### src/rtl/bcd_counter.sv
// Multi-digit synchronous BCD up/down counter with a clock-enable prescaler.
// Feeds per-digit seven-segment decoders; every digit stays within 0..9.
module bcd_counter #(
    parameter int NUM_DIGITS = 4,
    parameter int PRESCALE   = 1000,
    parameter int PS_W       = 32
) (
    input  logic                    clk,
    input  logic                    Reset,
    input  logic                    en,
    input  logic                    up,
    input  logic                    load,
    input  logic [4*NUM_DIGITS-1:0] load_val,
    output logic [4*NUM_DIGITS-1:0] digits,
    output logic                    step,
    output logic                    wrap,
    output logic                    all_zero
);

    localparam int              DW      = 4 * NUM_DIGITS;
    localparam logic [PS_W-1:0] PS_LAST = PS_W'(PRESCALE - 1);

    logic [PS_W-1:0] ps_q, ps_d;
    logic [DW-1:0]   digits_q, digits_d;
    logic            step_q, step_d;
    logic            wrap_q, wrap_d;

    logic [DW-1:0]   load_clean;
    logic [DW-1:0]   count_val;
    logic            carry;

    // Invalid load nibbles are forced to 0 so the decoders never see 10..15.
    always_comb begin
        load_clean = '0;
        for (int i = 0; i < NUM_DIGITS; i++) begin
            if (load_val[4*i +: 4] > 4'd9) begin
                load_clean[4*i +: 4] = 4'd0;
            end else begin
                load_clean[4*i +: 4] = load_val[4*i +: 4];
            end
        end
    end

    // Carry/borrow ripples through all digits in one cycle; the final carry is the wrap.
    always_comb begin
        count_val = digits_q;
        carry     = 1'b1;
        for (int i = 0; i < NUM_DIGITS; i++) begin
            if (carry) begin
                if (up) begin
                    if (digits_q[4*i +: 4] == 4'd9) begin
                        count_val[4*i +: 4] = 4'd0;
                        carry               = 1'b1;
                    end else begin
                        count_val[4*i +: 4] = digits_q[4*i +: 4] + 4'd1;
                        carry               = 1'b0;
                    end
                end else begin
                    if (digits_q[4*i +: 4] == 4'd0) begin
                        count_val[4*i +: 4] = 4'd9;
                        carry               = 1'b1;
                    end else begin
                        count_val[4*i +: 4] = digits_q[4*i +: 4] - 4'd1;
                        carry               = 1'b0;
                    end
                end
            end
        end
    end

    always_comb begin
        ps_d     = ps_q;
        digits_d = digits_q;
        step_d   = 1'b0;
        wrap_d   = 1'b0;
        if (load) begin
            digits_d = load_clean;
            ps_d     = '0;
        end else if (en) begin
            if (ps_q == PS_LAST) begin
                ps_d     = '0;
                digits_d = count_val;
                step_d   = 1'b1;
                wrap_d   = carry;
            end else begin
                ps_d = ps_q + PS_W'(1);
            end
        end
    end

    always_ff @(posedge clk) begin
        if (Reset) begin
            ps_q     <= '0;
            digits_q <= '0;
            step_q   <= 1'b0;
            wrap_q   <= 1'b0;
        end else begin
            ps_q     <= ps_d;
            digits_q <= digits_d;
            step_q   <= step_d;
            wrap_q   <= wrap_d;
        end
    end

    assign digits   = digits_q;
    assign step     = step_q;
    assign wrap     = wrap_q;
    assign all_zero = (digits_q == '0);

endmodule
### config.mk
export PLATFORM = ihp-sg13g2
export DESIGN_NAME = bcd_counter
export DESIGN_NICKNAME = d
export VERILOG_FILES = /design/src/rtl/bcd_counter.sv
export SDC_FILE = /design/constraint.sdc
export NUM_CORES = 1
export LEC_CHECK = 0
export BUFFER_PORTS_ARGS = -buffer_cell sg13g2_buf_1
export CAP_MARGIN = 20
export CORE_ASPECT_RATIO = 2
export CORE_MARGIN = 20
export CORE_UTILIZATION = 50
export CTS_BUF_LIST = sg13g2_buf_8
export DETAILED_ROUTE_END_ITERATION = 7
export PLACE_DENSITY = 0.72
export SETUP_SLACK_MARGIN = 0.15
export SLEW_MARGIN = 30
export SYNTH_ARGS = -nofsm -noshare
export SYNTH_HDL_FRONTEND = slang
export SYNTH_SLANG_ARGS = --single-unit
### constraint.sdc
create_clock -name clk -period 1.75 [get_ports clk]
set_input_delay 0.525 -clock clk [delete_from_list [all_inputs] [get_ports clk]]
set_output_delay 0.525 -clock clk [all_outputs]
set_load 0.02 [all_outputs]
### ihp-sg13g2_excerpts/config.mk
# Some lines of ihp-sg13g2/config.mk
# A value set with ?= is a default, which the design's own settings replace.
export DONT_USE_CELLS += \
sg13g2_lgcp_1 \
sg13g2_sighold \
sg13g2_slgcp_1 \
sg13g2_dfrbp_2
export IO_PLACER_V ?= Metal2
export IO_PLACER_H ?= Metal3
export MIN_ROUTING_LAYER    ?= Metal2
export MAX_ROUTING_LAYER    ?= Metal5
### ihp-sg13g2_excerpts/tech.lef
# Some lines of ihp-sg13g2/lef/sg13g2_tech.lef
LAYER Metal1
  TYPE ROUTING ;
  DIRECTION HORIZONTAL ;
  PITCH 0.42 ;
  WIDTH 0.16 ;
END Metal1
LAYER Metal2
  TYPE ROUTING ;
  DIRECTION VERTICAL ;
  PITCH 0.48 ;
  WIDTH 0.20 ;
END Metal2
LAYER Metal3
  TYPE ROUTING ;
  DIRECTION HORIZONTAL ;
  PITCH 0.42 ;
  WIDTH 0.20 ;
END Metal3
LAYER Metal4
  TYPE ROUTING ;
  DIRECTION VERTICAL ;
  PITCH 0.48 ;
  WIDTH 0.20 ;
END Metal4
LAYER Metal5
  TYPE ROUTING ;
  DIRECTION HORIZONTAL ;
  PITCH 0.42 ;
  WIDTH 0.20 ;
END Metal5
# Some lines of ihp-sg13g2/lef/sg13g2_stdcell.lef
SITE CoreSite
  CLASS CORE ;
  SIZE 0.48 BY 3.78 ;
END CoreSite
### ihp-sg13g2_excerpts/setRC.tcl
# Some lines of ihp-sg13g2/setRC.tcl
# kohm/um and pF/um, for estimates until the routed wires are extracted.
set_layer_rc -layer Metal2 -resistance 2.53519E-03 -capacitance 1.69121E-04
set_layer_rc -layer Metal3 -resistance 1.54329E-03 -capacitance 1.82832E-04
set_layer_rc -layer Metal4 -resistance 6.31424E-04 -capacitance 1.66454E-04
set_layer_rc -layer Metal5 -resistance 6.84051E-04 -capacitance 8.57431E-05
set_wire_rc -signal -resistance 2.07259E-03 -capacitance 1.73072E-04
set_wire_rc -clock -resistance 2.48603E-03 -capacitance 1.44812E-04
### ihp-sg13g2_excerpts/cells.lib
/* Excerpt of the cell library that the flow read, with its values unchanged. Cells: for some kinds
   of gate, the type with the most instances after synthesis of the first run. Some cells of the
   worst setup path after synthesis of the first run are included. Delay tables are given for some
   arcs of that path, cut to the rows and columns near its slews and loads. Where several tables fit
   an arc's edges, the slowest sets its delay; tables that set no delay on this path are left out.
   Other cells, attributes and tables are omitted. */
/* ihp-sg13g2/lib/sg13g2_stdcell_typ_1p20V_25C.lib */
library (sg13g2_stdcell_typ_1p20V_25C) {
  delay_model : table_lookup;
  capacitive_load_unit (1,pf);
  leakage_power_unit : "1pW";
  time_unit : "1ns";
  voltage_unit : "1V";
  nom_temperature : 25;
  nom_voltage : 1.2;
  operating_conditions (sg13g2_stdcell_typ_1p20V_25C) {
    process : 1;
    temperature : 25;
    voltage : 1.2;
  }
  lu_table_template (TIMING_DELAY_7x7ds1) {
    variable_1 : input_net_transition;
    variable_2 : total_output_net_capacitance;
  }
  cell (sg13g2_a21oi_1) {
    area : 9.072;
    cell_leakage_power : 114.477;
    pin (Y) {
      direction : "output";
      function : "!((A1*A2)+B1)";
      max_capacitance : 0.3;
    }
    pin (A1) {
      direction : "input";
      capacitance : 0.00301392;
      rise_capacitance : 0.00298592;
      fall_capacitance : 0.00304192;
    }
    pin (A2) {
      direction : "input";
      capacitance : 0.00304949;
      rise_capacitance : 0.00309582;
      fall_capacitance : 0.00300316;
    }
    pin (B1) {
      direction : "input";
      capacitance : 0.00287829;
      rise_capacitance : 0.0029488;
      fall_capacitance : 0.00280779;
    }
  }
  cell (sg13g2_and4_1) {
    area : 14.5152;
    pin (X) {
      direction : "output";
      function : "(A*B*C*D)";
      max_capacitance : 0.3;
      timing () {
        related_pin : "B";
        timing_sense : positive_unate;
        timing_type : combinational;
        cell_rise (TIMING_DELAY_7x7ds1) {
          index_1 ("0.0186, 0.0966, 0.174");
          index_2 ("0.001, 0.0234");
          values ( \
            "0.127583, 0.210797", \
            "0.157046, 0.240545", \
            "0.18056, 0.26552" \
          );
        }
      }
    }
    pin (A) {
      direction : "input";
      capacitance : 0.00236977;
      rise_capacitance : 0.0023564;
      fall_capacitance : 0.00238314;
    }
    pin (B) {
      direction : "input";
      capacitance : 0.00249579;
      rise_capacitance : 0.00253026;
      fall_capacitance : 0.00246131;
    }
    pin (C) {
      direction : "input";
      capacitance : 0.00249119;
      rise_capacitance : 0.00253497;
      fall_capacitance : 0.00244741;
    }
    pin (D) {
      direction : "input";
      capacitance : 0.00249915;
      rise_capacitance : 0.00255237;
      fall_capacitance : 0.00244592;
    }
  }
  cell (sg13g2_dfrbpq_1) {
    area : 48.9888;
    cell_leakage_power : 510.516;
    pin (Q) {
      direction : "output";
      function : "IQ";
      max_capacitance : 0.3;
    }
    pin (CLK) {
      direction : "input";
      capacitance : 0.00276968;
      rise_capacitance : 0.00296935;
      fall_capacitance : 0.00253673;
    }
    pin (D) {
      direction : "input";
      capacitance : 0.00141962;
      rise_capacitance : 0.00140953;
      fall_capacitance : 0.00142972;
    }
    pin (RESET_B) {
      direction : "input";
      capacitance : 0.00508666;
      rise_capacitance : 0.00509659;
      fall_capacitance : 0.00507838;
    }
    ff (IQ,IQN) {
      clear : "RESET_B'";
      clocked_on : "CLK";
      next_state : "D";
    }
  }
  cell (sg13g2_nand2_1) {
    area : 7.2576;
    cell_leakage_power : 81.2456;
    pin (Y) {
      direction : "output";
      function : "!(A*B)";
      max_capacitance : 0.3;
    }
    pin (A) {
      direction : "input";
      capacitance : 0.00288593;
      rise_capacitance : 0.00292764;
      fall_capacitance : 0.00284422;
    }
    pin (B) {
      direction : "input";
      capacitance : 0.00297812;
      rise_capacitance : 0.00309603;
      fall_capacitance : 0.0028602;
    }
  }
  cell (sg13g2_nand4_1) {
    area : 10.8864;
    pin (Y) {
      direction : "output";
      function : "!(A*B*C*D)";
      max_capacitance : 0.3;
      timing () {
        related_pin : "D";
        timing_sense : negative_unate;
        timing_type : combinational;
        cell_fall (TIMING_DELAY_7x7ds1) {
          index_1 ("0.174, 0.3294, 0.6408");
          index_2 ("0.001, 0.0234");
          values ( \
            "0.1265, 0.313436", \
            "0.15249, 0.354015", \
            "0.187634, 0.422377" \
          );
        }
      }
    }
    pin (A) {
      direction : "input";
      capacitance : 0.00287103;
      rise_capacitance : 0.00290247;
      fall_capacitance : 0.00283958;
    }
    pin (B) {
      direction : "input";
      capacitance : 0.00301034;
      rise_capacitance : 0.00310698;
      fall_capacitance : 0.00291369;
    }
    pin (C) {
      direction : "input";
      capacitance : 0.00302907;
      rise_capacitance : 0.00313842;
      fall_capacitance : 0.00291972;
    }
    pin (D) {
      direction : "input";
      capacitance : 0.00299934;
      rise_capacitance : 0.00312127;
      fall_capacitance : 0.00287742;
    }
  }
  cell (sg13g2_nor2_1) {
    area : 7.2576;
    cell_leakage_power : 82.9235;
    pin (Y) {
      direction : "output";
      function : "!(A+B)";
      max_capacitance : 0.3;
      timing () {
        related_pin : "B";
        timing_sense : negative_unate;
        timing_type : combinational;
        cell_rise (TIMING_DELAY_7x7ds1) {
          index_1 ("0.0186, 0.0966, 0.174");
          index_2 ("0.001, 0.0234");
          values ( \
            "0.0354437, 0.167884", \
            "0.0583183, 0.203188", \
            "0.0706742, 0.236449" \
          );
        }
      }
    }
    pin (A) {
      direction : "input";
      capacitance : 0.00304068;
      rise_capacitance : 0.00301218;
      fall_capacitance : 0.00306918;
    }
    pin (B) {
      direction : "input";
      capacitance : 0.00291906;
      rise_capacitance : 0.00299277;
      fall_capacitance : 0.00284534;
    }
  }
  cell (sg13g2_xor2_1) {
    area : 14.5152;
    pin (X) {
      direction : "output";
      function : "(A^B)";
      max_capacitance : 0.3;
      timing () {
        related_pin : "B";
        timing_sense : positive_unate;
        timing_type : combinational;
        when : "!A";
        cell_fall (TIMING_DELAY_7x7ds1) {
          index_1 ("0.0186, 0.0966, 0.174");
          index_2 ("0.001, 0.0234");
          values ( \
            "0.0809645, 0.141876", \
            "0.112178, 0.174534", \
            "0.133433, 0.197358" \
          );
        }
      }
    }
    pin (A) {
      direction : "input";
      capacitance : 0.00574527;
      rise_capacitance : 0.00581365;
      fall_capacitance : 0.00567688;
    }
    pin (B) {
      direction : "input";
      capacitance : 0.00513561;
      rise_capacitance : 0.00521677;
      fall_capacitance : 0.00505445;
    }
  }
}
# [The excerpt's cells in the synthesized netlist of the first run]
[synth_cell_usage] cell_type="nor2_1" count=51 area_um2=370.1
[synth_cell_usage] cell_type="dfrbpq_1" count=50 area_um2=2449.4
[synth_cell_usage] cell_type="nand2_1" count=30 area_um2=217.7
[synth_cell_usage] cell_type="a21oi_1" count=26 area_um2=235.9
[synth_cell_usage] cell_type="xor2_1" count=22 area_um2=319.3
[synth_cell_usage] cell_type="nand4_1" count=12 area_um2=130.6
[synth_cell_usage] cell_type="and4_1" count=7 area_um2=101.6
[synth_cell_usage] cell_type="other types (19)" count=184 area_um2=1915.9
[synth_cell_usage] cell_type="total" count=382 area_um2=5740.6

# [Cell delays on the worst setup path before layout of the first run]
# No wires, ideal clock.
[synth_launch] kind="input to register" port_arrival_ns=0.5250
[synth_arcs] cell_type="and4_1" arc="B to X" edges="rise to rise" input_slew_ns=0.0000 load_cap_pF=0.0054 cell_delay_ns=0.1369
[synth_arcs] cell_type="nand4_1" arc="B to Y" edges="rise to fall" input_slew_ns=0.0484 load_cap_pF=0.0205 cell_delay_ns=0.2380
[synth_arcs] cell_type="nor4_2" arc="B to Y" edges="fall to rise" input_slew_ns=0.2564 load_cap_pF=0.0206 cell_delay_ns=0.2848
[synth_arcs] cell_type="nand4_1" arc="D to Y" edges="rise to fall" input_slew_ns=0.2442 load_cap_pF=0.0050 cell_delay_ns=0.1733
[synth_arcs] cell_type="xor2_1" arc="B to X" edges="fall to fall" input_slew_ns=0.1064 load_cap_pF=0.0028 cell_delay_ns=0.1200
[synth_arcs] cell_type="nor2_1" arc="B to Y" edges="fall to rise" input_slew_ns=0.0535 load_cap_pF=0.0014 cell_delay_ns=0.0482
[synth_path_end] arrival_time_ns=1.5262 required_ns=1.6279 path_slack_ns=0.1017

==> results of run 1 <==
==> power breakdown <==
| group | switching [W] | internal (W) |
|---|---|---|
| Combinational | 0.000143 | 0.0000883 |
| Sequential | 0.0000127 | 0.00157 |
| Clock | 0.000290 | 0.000389 |
==> metrics by stage <==
stage | power [W] | util (%) | setup WS (ps)
finish | 0.00249 | 63.6 | 179
global route | 0.00258 | 63.6 | 89.7
CTS | 0.00250 | 61.8 | 138
detailed placement | 0.00181 | 59.3 | -50.0
global placement | 0.00181 | 59.3 | -6.38
floorplan | 0.00173 | - | 120
==> cell usage after synthesis <==
library cell,count
dfrbpq_1,50
a22oi_1,3
xor2_1,22
mux2_1,7
nand2b_1,5
a221oi_1,11
a21oi_1,26
or2_1,11
and2_1,14
buf_1,18
nand4_1,12
xnor2_1,17
inv_1,11
nand2_1,30
buf_2,2
nor3_1,11
nor2b_1,6
a21o_1,3
and4_1,7
nand3_1,19
o21ai_1,24
nor2_1,51
and3_1,4
nor4_1,13
tiehi,1
nor4_2,4
==> layout by cell type, fill, tap and decap left out <==
| cell | count |
|---|---|
| tiehi | 50 |
| nor3_2 | 2 |
| buf_2 | 9 |
| nor3_1 | 9 |
| a21oi_1 | 26 |
| buf_8 | 9 |
| nor4_2 | 5 |
| buf_1 | 95 |
| buf_16 | 1 |
| inv_1 | 17 |
| and2_1 | 14 |
| or2_1 | 11 |
| nor4_1 | 12 |
| nand2_2 | 1 |
| and3_1 | 4 |
| nand4_1 | 12 |
| dfrbpq_2 | 5 |
| mux2_1 | 7 |
| a221oi_1 | 11 |
| xnor2_1 | 17 |
| o21ai_1 | 24 |
| xor2_1 | 22 |
| nand3_1 | 19 |
| nand2b_1 | 5 |
| nor2_1 | 51 |
| a21o_1 | 3 |
| nor2b_1 | 6 |
| buf_4 | 1 |
| and4_1 | 7 |
| dfrbpq_1 | 45 |
| nand2_1 | 29 |
| a22oi_1 | 3 |
==> layer usage <==
layer   GRT usage (%)  up-vias  wire length (um)
Metal5              0        -                 0
Metal4          0.680        0               904
Metal3           8.16      115              3670
Metal2           23.8     1351              7160
Metal1              -     1634                 -
==> tightest hold or removal path: cells and delay by family (launching register included) <==
family,cells,cell delay (ps)
flops,1,200
simple gates,1,50
compound gates,1,50
==> cells by family after synthesis <==
kind of cell | after synthesis | share of synthesized area, %
AOI/OAI and AO/OA | 67 | 11.9
xor gates and xnor gates | 39 | 9.86
buffers and inverters | 31 | 3.63
DFF | 50 | 42.7
muxes | 7 | 2.21
other | 1 | 0.126
and+or+nand+nor | 187 | 29.6
==> state kept, by name (all words and copies together) (netlist names) <==
register and flops:
wrap 1, digits 16, step 1, ps_q 32
==> repair_timing <==
item                       in CTS  in global routing
setup buffers                   4                 15
gates resized for setup         2                 15
pin swaps                       3                 10
setup endpoints to repair       2                 21
==> cell type report <==
type	instances	share of cell area (%)
Clock buffer	9	3.01
Tie cell	50	5.14
Clock inverter	6	0.462
Multi-Input combinational cell	300	44.0
Timing Repair Buffer	106	11.8
Inverter	11	0.848
Sequential cell	50	34.8
==> how the worst min path moves through the flow <==
stage	end	cells after the start
after floorplan	ps_q[28]$_SDFFE_PP0P_	2
after global placement	ps_q[28]$_SDFFE_PP0P_	2
after detailed placement	ps_q[28]$_SDFFE_PP0P_	2
after CTS	ps_q[28]$_SDFFE_PP0P_	2
after global routing	ps_q[28]$_SDFFE_PP0P_	2
final	ps_q[28]$_SDFFE_PP0P_	2
==> summary.md, run 1 <==
| Metric | Value |
|---|---|
| Status | finished clean |
| Critical path capture point type | register |
| Crit-path max FO | 5 |
| Io pins | 40 |
| CP peak stage delay | 190 ps |
| Cell family with most CP delay | simple AND/OR/NAND/NOR gates |
| Footprint of the multi-input gates | 0.00310 mm^2 |
| Worst-path cell chain | buf_16 > and4_1 > nand4_1 > buf_2 > nor4_2 > buf_2 > nand3_1 > xor2_1 > nor2_1 |
| DRT Wirelength | 11.7 mm |
| Tightest Hold Check Type | register to register |
| Avg Cell Area, Syn | 15.0 um^2 |
| Crit path launch | en |
| Detail Placement HPWL | 9.34 mm |
| Worst path depth | 9 |
| Drt drc | 0 |
| Fin cells | 532 |
| Worst skew pair latency | 180 ps |
| Worst Skew | 3.33 ps |
| Fmax | 637 MHz |
| RR Startpoint | digits[2]$_SDFFE_PP0P_ |
| First-pass GRT wire length | 18.5 mm |
| Core ar. | 0.0111 mm^2 |
| Crit-path most repeated cell | buf_2 |
| Placed cell areas | 0.00659 mm^2 |
| Max-fanout violation count | 0 |
| DR pass1 iterations | 4 |
| Largest net degree at the start of global routing | 9 |
| Post-route cell area | 0.00706 mm^2 |
| Final Hold Vio Count | 0 |
| Syn Inst Count | 382 |
| FF/Latch Area | 0.00246 mm^2 |
| Chip height | 192 um |
| Worst vdd ir | 2.69 mV |
| Cell area after synthesis | 0.00574 mm^2 |
| Synth top area cells | dfrbpq_1, nor2_1, xor2_1, xnor2_1, a21oi_1 |
| Die area | 0.0222 mm^2 |
| Final Slew Violations | 0 |
| Placed Cells | 498 |
| CTS clk-pin slew, worst paths | 30 ps |
| Critical path class | input pin to register |
| Static leakage | 276 nW |
| Max Root-Sink Buffers | 2 |
| Worst setup path end | ps_q[19]$_SDFFE_PP0P_ |
| CTS tree | done |
| Inserted Diodes | 0 |
| Root buf cell | buf_8 |
| DR vias/cell | 5.83 |
| FF-to-FF path depth | 9 |
| CP max stage cell | nor4_2 |
| Cts hold-fix bufs | 0 |
| RSZ-0062 raised after global routing | true |
| Worst R2R Setup Slack | 300 ps |
| Min-delay src | ps_q[28]$_SDFFE_PP0P_ |
| Netlist cell types | 26 |
| CP required | 1800 ps |
| NumNets Final | 549 |
| Synth Register Bits | 50 |
| Slew HR | 88.6% |
| Final setup vio count | 0 |
| WHS | 327 ps |
| Startpoint types | input pin |
| Sinks on Clock Net | 50 |
| Synth area leader | dfrbpq_1 |
| DRT antenna net count | 0 |
| Final-layout fill cell count | 621 |
| H-tree levels | 3 |
| Fin crit share | 89.8% |
| Post-synthesis sequential area ratio | 42.7% |
| Share of cells above drive strength 1 | 6.20% |
| Vias in the first global route | 2,900 |
| Worst-Margin Slew | 287 ps |
| Share of the synthesized area in the top cell type | 42.7% |
| Maxcap violations | 0 |
| IO buf count | 39 |
| DRT iter0 DRCs | 147 |
| CTS buffer count | 9 |
| Final setup TNS | 0 ps |
| Bufs and invs on worst path | 3 |
| Area Growth Syn to Fin | 23.0% |
| Die Wd | 116 um |
| Rows | 39 |
| Tapcells | 0 |
| Crit path arrival time | 1630 ps |
| Placer Congestion | 0.518 |
| FF-to-FF End | digits[13]$_SDFFE_PP0P_ |
| Tmin final | 1570 ps |
| Drt wl/cell | 22.1 um |
| Synth warn | 1 |
| Initial Utilization | 51.7% |
| Total gr overflow | 0 |
| Vias | 3,100 |
| Pwr Density | 353 mW/mm^2 |
| Global Route Usage Sum | 7.55% |
| Antenna violations before repair | 0 |
Note: power is estimated with default switching activity, not from simulation.
==> run 2, diff against run 1 <==
CORE_UTILIZATION = 60   (was 50)
PLACE_DENSITY = 0.84   (was 0.72)
==> summary.md, run 2 (synthesis results as in run 1) <==
| Metric | Value |
|---|---|
| CTS clk-pin slew, worst paths | 30 ps |
| Crit-path max FO | 6 |
| Fmax | 618 MHz |
| DRT iter0 DRCs | 288 |
| CTS tree | done |
| Worst-path cell chain | nor4_2 > nand4_1 > nor4_2 > buf_2 |
| CP max stage cell | dfrbpq_2 |
| Fin crit share | 92.4% |
| Drt wl/cell | 23.4 um |
| Hold EP | ps_q[28]$_SDFFE_PP0P_ |
| Chip height | 178 um |
| Max-fanout violation count | 0 |
| Rows | 35 |
| Area Growth Syn to Fin | 22.7% |
| Final setup TNS | 0 ps |
| NumNets Final | 540 |
| DRT antenna net count | 0 |
| Most frequent cells in the layout | buf_1, nor2_1, tiehi, dfrbpq_1, nand2_1 |
| CP peak stage delay | 220 ps |
| Slew HR | 83.4% |
| WHS | 323 ps |
| Hold Path Stages | 2 |
| Worst vdd ir | 4.70 mV |
| Drt drc | 0 |
| DR pass1 iterations | 4 |
| DRT Metal2 WL | 7.23 mm |
| Worst skew pair latency | 180 ps |
| Final Slew Violations | 0 |
| Number of flip-flops in the largest register | 32 |
| Placer Congestion | 0.530 |
| FF-to-FF path depth | 9 |
| Cts hold-fix bufs | 0 |
| Antenna violations before repair | 0 |
| Largest net degree at the start of global routing | 9 |
| Tmin final | 1620 ps |
| DRT Wirelength | 12.2 mm |
| Final Hold Vio Count | 0 |
| Critical path class | register to output pin |
| Critical path capture point type | output pin |
| Sinks on Clock Net | 50 |
| IO buf count | 39 |
| Worst R2R Setup Slack | 220 ps |
| Share of cells above drive strength 1 | 6.50% |
| CTS buffer count | 9 |
| Root buf cell | buf_8 |
| Io pins | 40 |
| Pwr Density | 353 mW/mm^2 |
| First-pass GRT wire length | 18.7 mm |
| CP required | 1220 ps |
| Tightest Hold Check Type | register to register |
| Inserted Diodes | 0 |
| Min-delay src | ps_q[28]$_SDFFE_PP0P_ |
| Status | finished clean |
| Metal3 wire length | 3.91 mm |
| Worst Skew | 2.84 ps |
| Die Wd | 109 um |
| Detail Placement HPWL | 9.40 mm |
| Vias | 3,221 |
| Global Route Usage Sum | 8.81% |
| Commonest non-fill, non-tap cell in the layout | buf_1 |
| Initial Utilization | 63.2% |
| RSZ-0062 raised after global routing | true |
| Vias in the first global route | 2,946 |
| Max Root-Sink Buffers | 2 |
| Startpoint types | register |
| Largest Register | ps_q |
| Static leakage | 157 nW |
| Total gr overflow | 0 |
| RR Startpoint | digits[2]$_SDFFE_PP0P_ |
| Tapcells | 0 |
| Core ar. | 0.00908 mm^2 |
| H-tree levels | 3 |
| Maxcap violations | 0 |
| Metal4 WL | 1.09 mm |
| DR vias/cell | 6.16 |
| Crit-path most repeated cell | nor4_2 |
| Die area | 0.0195 mm^2 |
| Final setup vio count | 0 |
| Crit path arrival time | 1090 ps |
| FF-to-FF End | digits[15]$_SDFFE_PP0P_ |
| Power, Total | 0.00249 W |
| Worst-Margin Slew | 415 ps |
==> run 2: where the power goes <==
group	total [W]	switching, W	internal, W
clock	0.000678	0.000289	0.000389
combinational	0.000226	0.000142	0.0000838
sequential	0.00158	0.0000143	0.00157
==> run 2: how the worst max path moves through the flow <==
stage,slack [ps],cells past startpoint,endpoint,start
after floorplan,120,6,ps_q[20]$_SDFFE_PP0P_,en
after global placement,30,8,ps_q[27]$_SDFFE_PP0P_,en
after detailed placement,-60,10,digits[11]$_SDFFE_PP0P_,en
after CTS,100,4,all_zero,digits[2]$_SDFFE_PP0P_
after global routing,70,4,all_zero,digits[2]$_SDFFE_PP0P_
final,130,4,all_zero,digits[2]$_SDFFE_PP0P_
==> run 2: repair_timing <==
action	CTS	global route
setup buffers	3	6
pin swaps	2	9
gates resized for setup	1	21
setup endpoints to repair	5	19
==> run 2: critical path: cells and delay by family, from the launching register on <==
kind | cells | cell delay, ps
buf+inv | 1 | 140
flops | 1 | 220
simple gates | 3 | 560
==> run 2: cell type report <==
type                            count  area [um^2]
Clock buffer                        9          212
Clock inverter                      6         32.7
Fill cell                         421         2040
Inverter                           11         59.9
Multi-Input combinational cell    300         3150
Sequential cell                    50         2450
Tie cell                           50          363
Timing Repair Buffer               97          775
==> run 2: metal layers <==
| layer | vias to the layer above | part of all wire [%] | GRT usage [%] |
|---|---|---|---|
| Metal5 | - | 0.13 | 0 |
| Metal4 | 2 | 8.9 | 0.939 |
| Metal2 | 1461 | 59 | 27.4 |
| Metal1 | 1614 | - | - |
| Metal3 | 144 | 32 | 9.70 |
==> run 2: through the flow <==
stage / setup WS [ps] / instance area, um^2 / utilization [%] / instances
floorplan: 120 / 6100 / - / 431
global placement: 26.1 / 6580 / 72.5 / 498
detailed placement: -55.2 / 6590 / 72.5 / 499
CTS: 98.7 / 6860 / 75.5 / 517
global route: 71.6 / 7050 / 77.6 / 523
finish: 133 / 7050 / 77.6 / 523
==> run 3, diff against run 2 <==
CELL_PAD_IN_SITES_DETAIL_PLACEMENT = 1   (was unset)
CELL_PAD_IN_SITES_GLOBAL_PLACEMENT = 1   (was unset)
CORE_UTILIZATION = 48   (was 60)
PLACE_DENSITY = 0.85   (was 0.84)
==> summary.md, run 3 (synthesis results as in run 1) <==
| Metric | Value |
|---|---|
| Status | finished clean |
| Final setup TNS | 0 ps |
| Fin worst setup slack | 164 ps |
| Grt Metal3 use | 8.42% |
| RR Startpoint | ps_q[7]$_SDFFE_PP0P_ |
| Post-route cell area | 0.00703 mm^2 |
| CTS buffer count | 9 |
| Hold EP | ps_q[28]$_SDFFE_PP0P_ |
| Final Slew Violations | 0 |
| IO buf count | 39 |
| CP peak stage delay | 220 ps |
| Fmax | 630 MHz |
| Min-delay src | ps_q[28]$_SDFFE_PP0P_ |
| Final setup vio count | 0 |
| Total gr overflow | 0 |
| Placer Congestion | 0.490 |
| Antenna violations before repair | 0 |
| H-tree levels | 3 |
| Worst vdd ir | 6.60 mV |
| Root buf cell | buf_8 |
| DRT Wirelength | 13.3 mm |
| Gr busiest metal | Metal2 |
| Pwr Density | 356 mW/mm^2 |
| Largest net degree at the start of global routing | 9 |
| Fin cells | 524 |
| RSZ-0062 raised after global routing | true |
| GR Util Metal4 | 1.10% |
| Crit path arrival time | 1060 ps |
| Slew HR | 89.0% |
| Final Hold Vio Count | 0 |
| Cell family with most CP delay | simple AND/OR/NAND/NOR gates |
| Static leakage | 251 nW |
| Critical path class | register to output pin |
| NumNets Final | 541 |
| Die area | 0.0228 mm^2 |
| Commonest non-fill, non-tap cell in the layout | buf_1 |
| Hold Path Stages | 2 |
| Tmin final | 1590 ps |
| Initial Utilization | 49.4% |
| Inserted Diodes | 0 |
| Fin crit share | 90.6% |
| Worst Skew | 2.64 ps |
| DP Worst Slack | -53.4 ps |
| Area Growth Syn to Fin | 22.4% |
| Detail Placement HPWL | 10.4 mm |
| Max Root-Sink Buffers | 2 |
| Die Wd | 117 um |
| Io pins | 40 |
| Vias | 3,190 |
| Startpoint types | register |
| Drt wl/cell | 25.3 um |
| Worst-path cell chain | nor4_2 > nand4_1 > nor4_1 > buf_2 |
| Worst-Margin Slew | 275 ps |
| Most frequent cells in the layout | buf_1, nor2_1, tiehi, dfrbpq_1, nand2_1 |
| DRT iter0 DRCs | 243 |
| Vias in the first global route | 3,039 |
| Core ar. | 0.0116 mm^2 |
| Worst skew pair latency | 180 ps |
| Placed cell areas | 0.00660 mm^2 |
| CTS clk-pin slew, worst paths | 30 ps |
| Tightest Hold Check Type | register to register |
| First-pass GRT wire length | 20.3 mm |
| Maxcap violations | 0 |
| Critical path capture point type | output pin |
| Bufs and invs on worst path | 1 |
| Metal2 Resource Use GR | 24.6% |
| Max-fanout violation count | 0 |
| Rows | 40 |
| Drt drc | 0 |
| DR vias/cell | 6.09 |
| Share of cells above drive strength 1 | 6.68% |
| DRT antenna net count | 0 |
| Number of flip-flops in the largest register | 32 |
| CP required | 1220 ps |
| CTS tree | done |
| FF-to-FF path depth | 8 |
| Global Route Usage Sum | 7.99% |
| Largest Register | ps_q |
| Tapcells | 0 |
| DR pass1 iterations | 4 |
| Worst R2R Setup Slack | 300 ps |
| Chip height | 195 um |
| FF-to-FF End | digits[11]$_SDFFE_PP0P_ |
| Crit-path max FO | 7 |
| Power, Total | 0.00250 W |
| Placed Cells | 495 |
| Sinks on Clock Net | 50 |
| CP max stage cell | dfrbpq_2 |
## run 3: cell types whose count changed in the layout (fill, tap and decap cells not counted)
| cell | delta |
|---|---|
| buf_1 | -1 |
| buf_2 | -1 |
| buf_4 | +3 |
| dfrbpq_1 | -4 |
| dfrbpq_2 | +4 |
| nor3_1 | +1 |
| nor3_2 | -1 |
| nor4_1 | +4 |
| nor4_2 | -4 |
## run 3: worst register-to-register path, stage delays in order (launching register included)
cell and delay [ps]:
dfrbpq_1 230, and4_1 210, nand2_1 120, nor4_2 130, buf_2 140, and4_1 200
buf_1 120, a21oi_1 80, o21ai_1 100
## run 3: worst max-delay path by stage
stage / startpoint / endpoint / slack, ps / depth (start not counted)
floorplan: en / ps_q[20]$_SDFFE_PP0P_ / 120 / 6
global placement: en / ps_q[20]$_SDFFE_PP0P_ / -20 / 8
detailed placement: en / ps_q[12]$_SDFFE_PP0P_ / -50 / 8
CTS: digits[2]$_SDFFE_PP0P_ / all_zero / 130 / 4
global route: digits[1]$_SDFFE_PP0P_ / all_zero / 90 / 4
finish: digits[11]$_SDFFE_PP0P_ / all_zero / 160 / 4
## run 3: routing by layer
metal	vias to the layer above	wire length [um]
Metal4	0	796
Metal1	1612	-
Metal2	1475	8230
Metal3	103	4230
Metal5	-	0
## run 3: stage by stage
step / util, % / hold slack (ps)
2_1_floorplan: - / 283
3_3_place_gp: 56.8 / 302
3_5_place_dp: 56.8 / 310
4_1_cts: 59.1 / 322
5_1_grt: 60.5 / 342
6_report: 60.5 / 324
## run 3: layout make-up
type                       instances  area (um^2)
fill                             872         4580
clock buffer                       9          212
tie                               50          363
timing repair buffer              98          802
sequential                        50         2460
inverter                          11         59.9
multi-input combinational        300         3100
clock inverter                     6         32.7
## run 3: what timing repair did
item	in CTS	in global routing
setup buffers	1	13
hold buffers	0	0
pin swaps	2	11
cloned	0	0
endpoints found under the setup margin	2	30
resized for setup	3	13
## run 3: power breakdown
| group | switching (W) | total [W] | internal, W |
|---|---|---|---|
| Combinational | 0.000145 | 0.000233 | 0.0000874 |
| Clock | 0.000294 | 0.000683 | 0.000389 |
| Sequential | 0.0000141 | 0.00158 | 0.00157 |
| Total | 0.000454 | 0.00250 | 0.00205 |
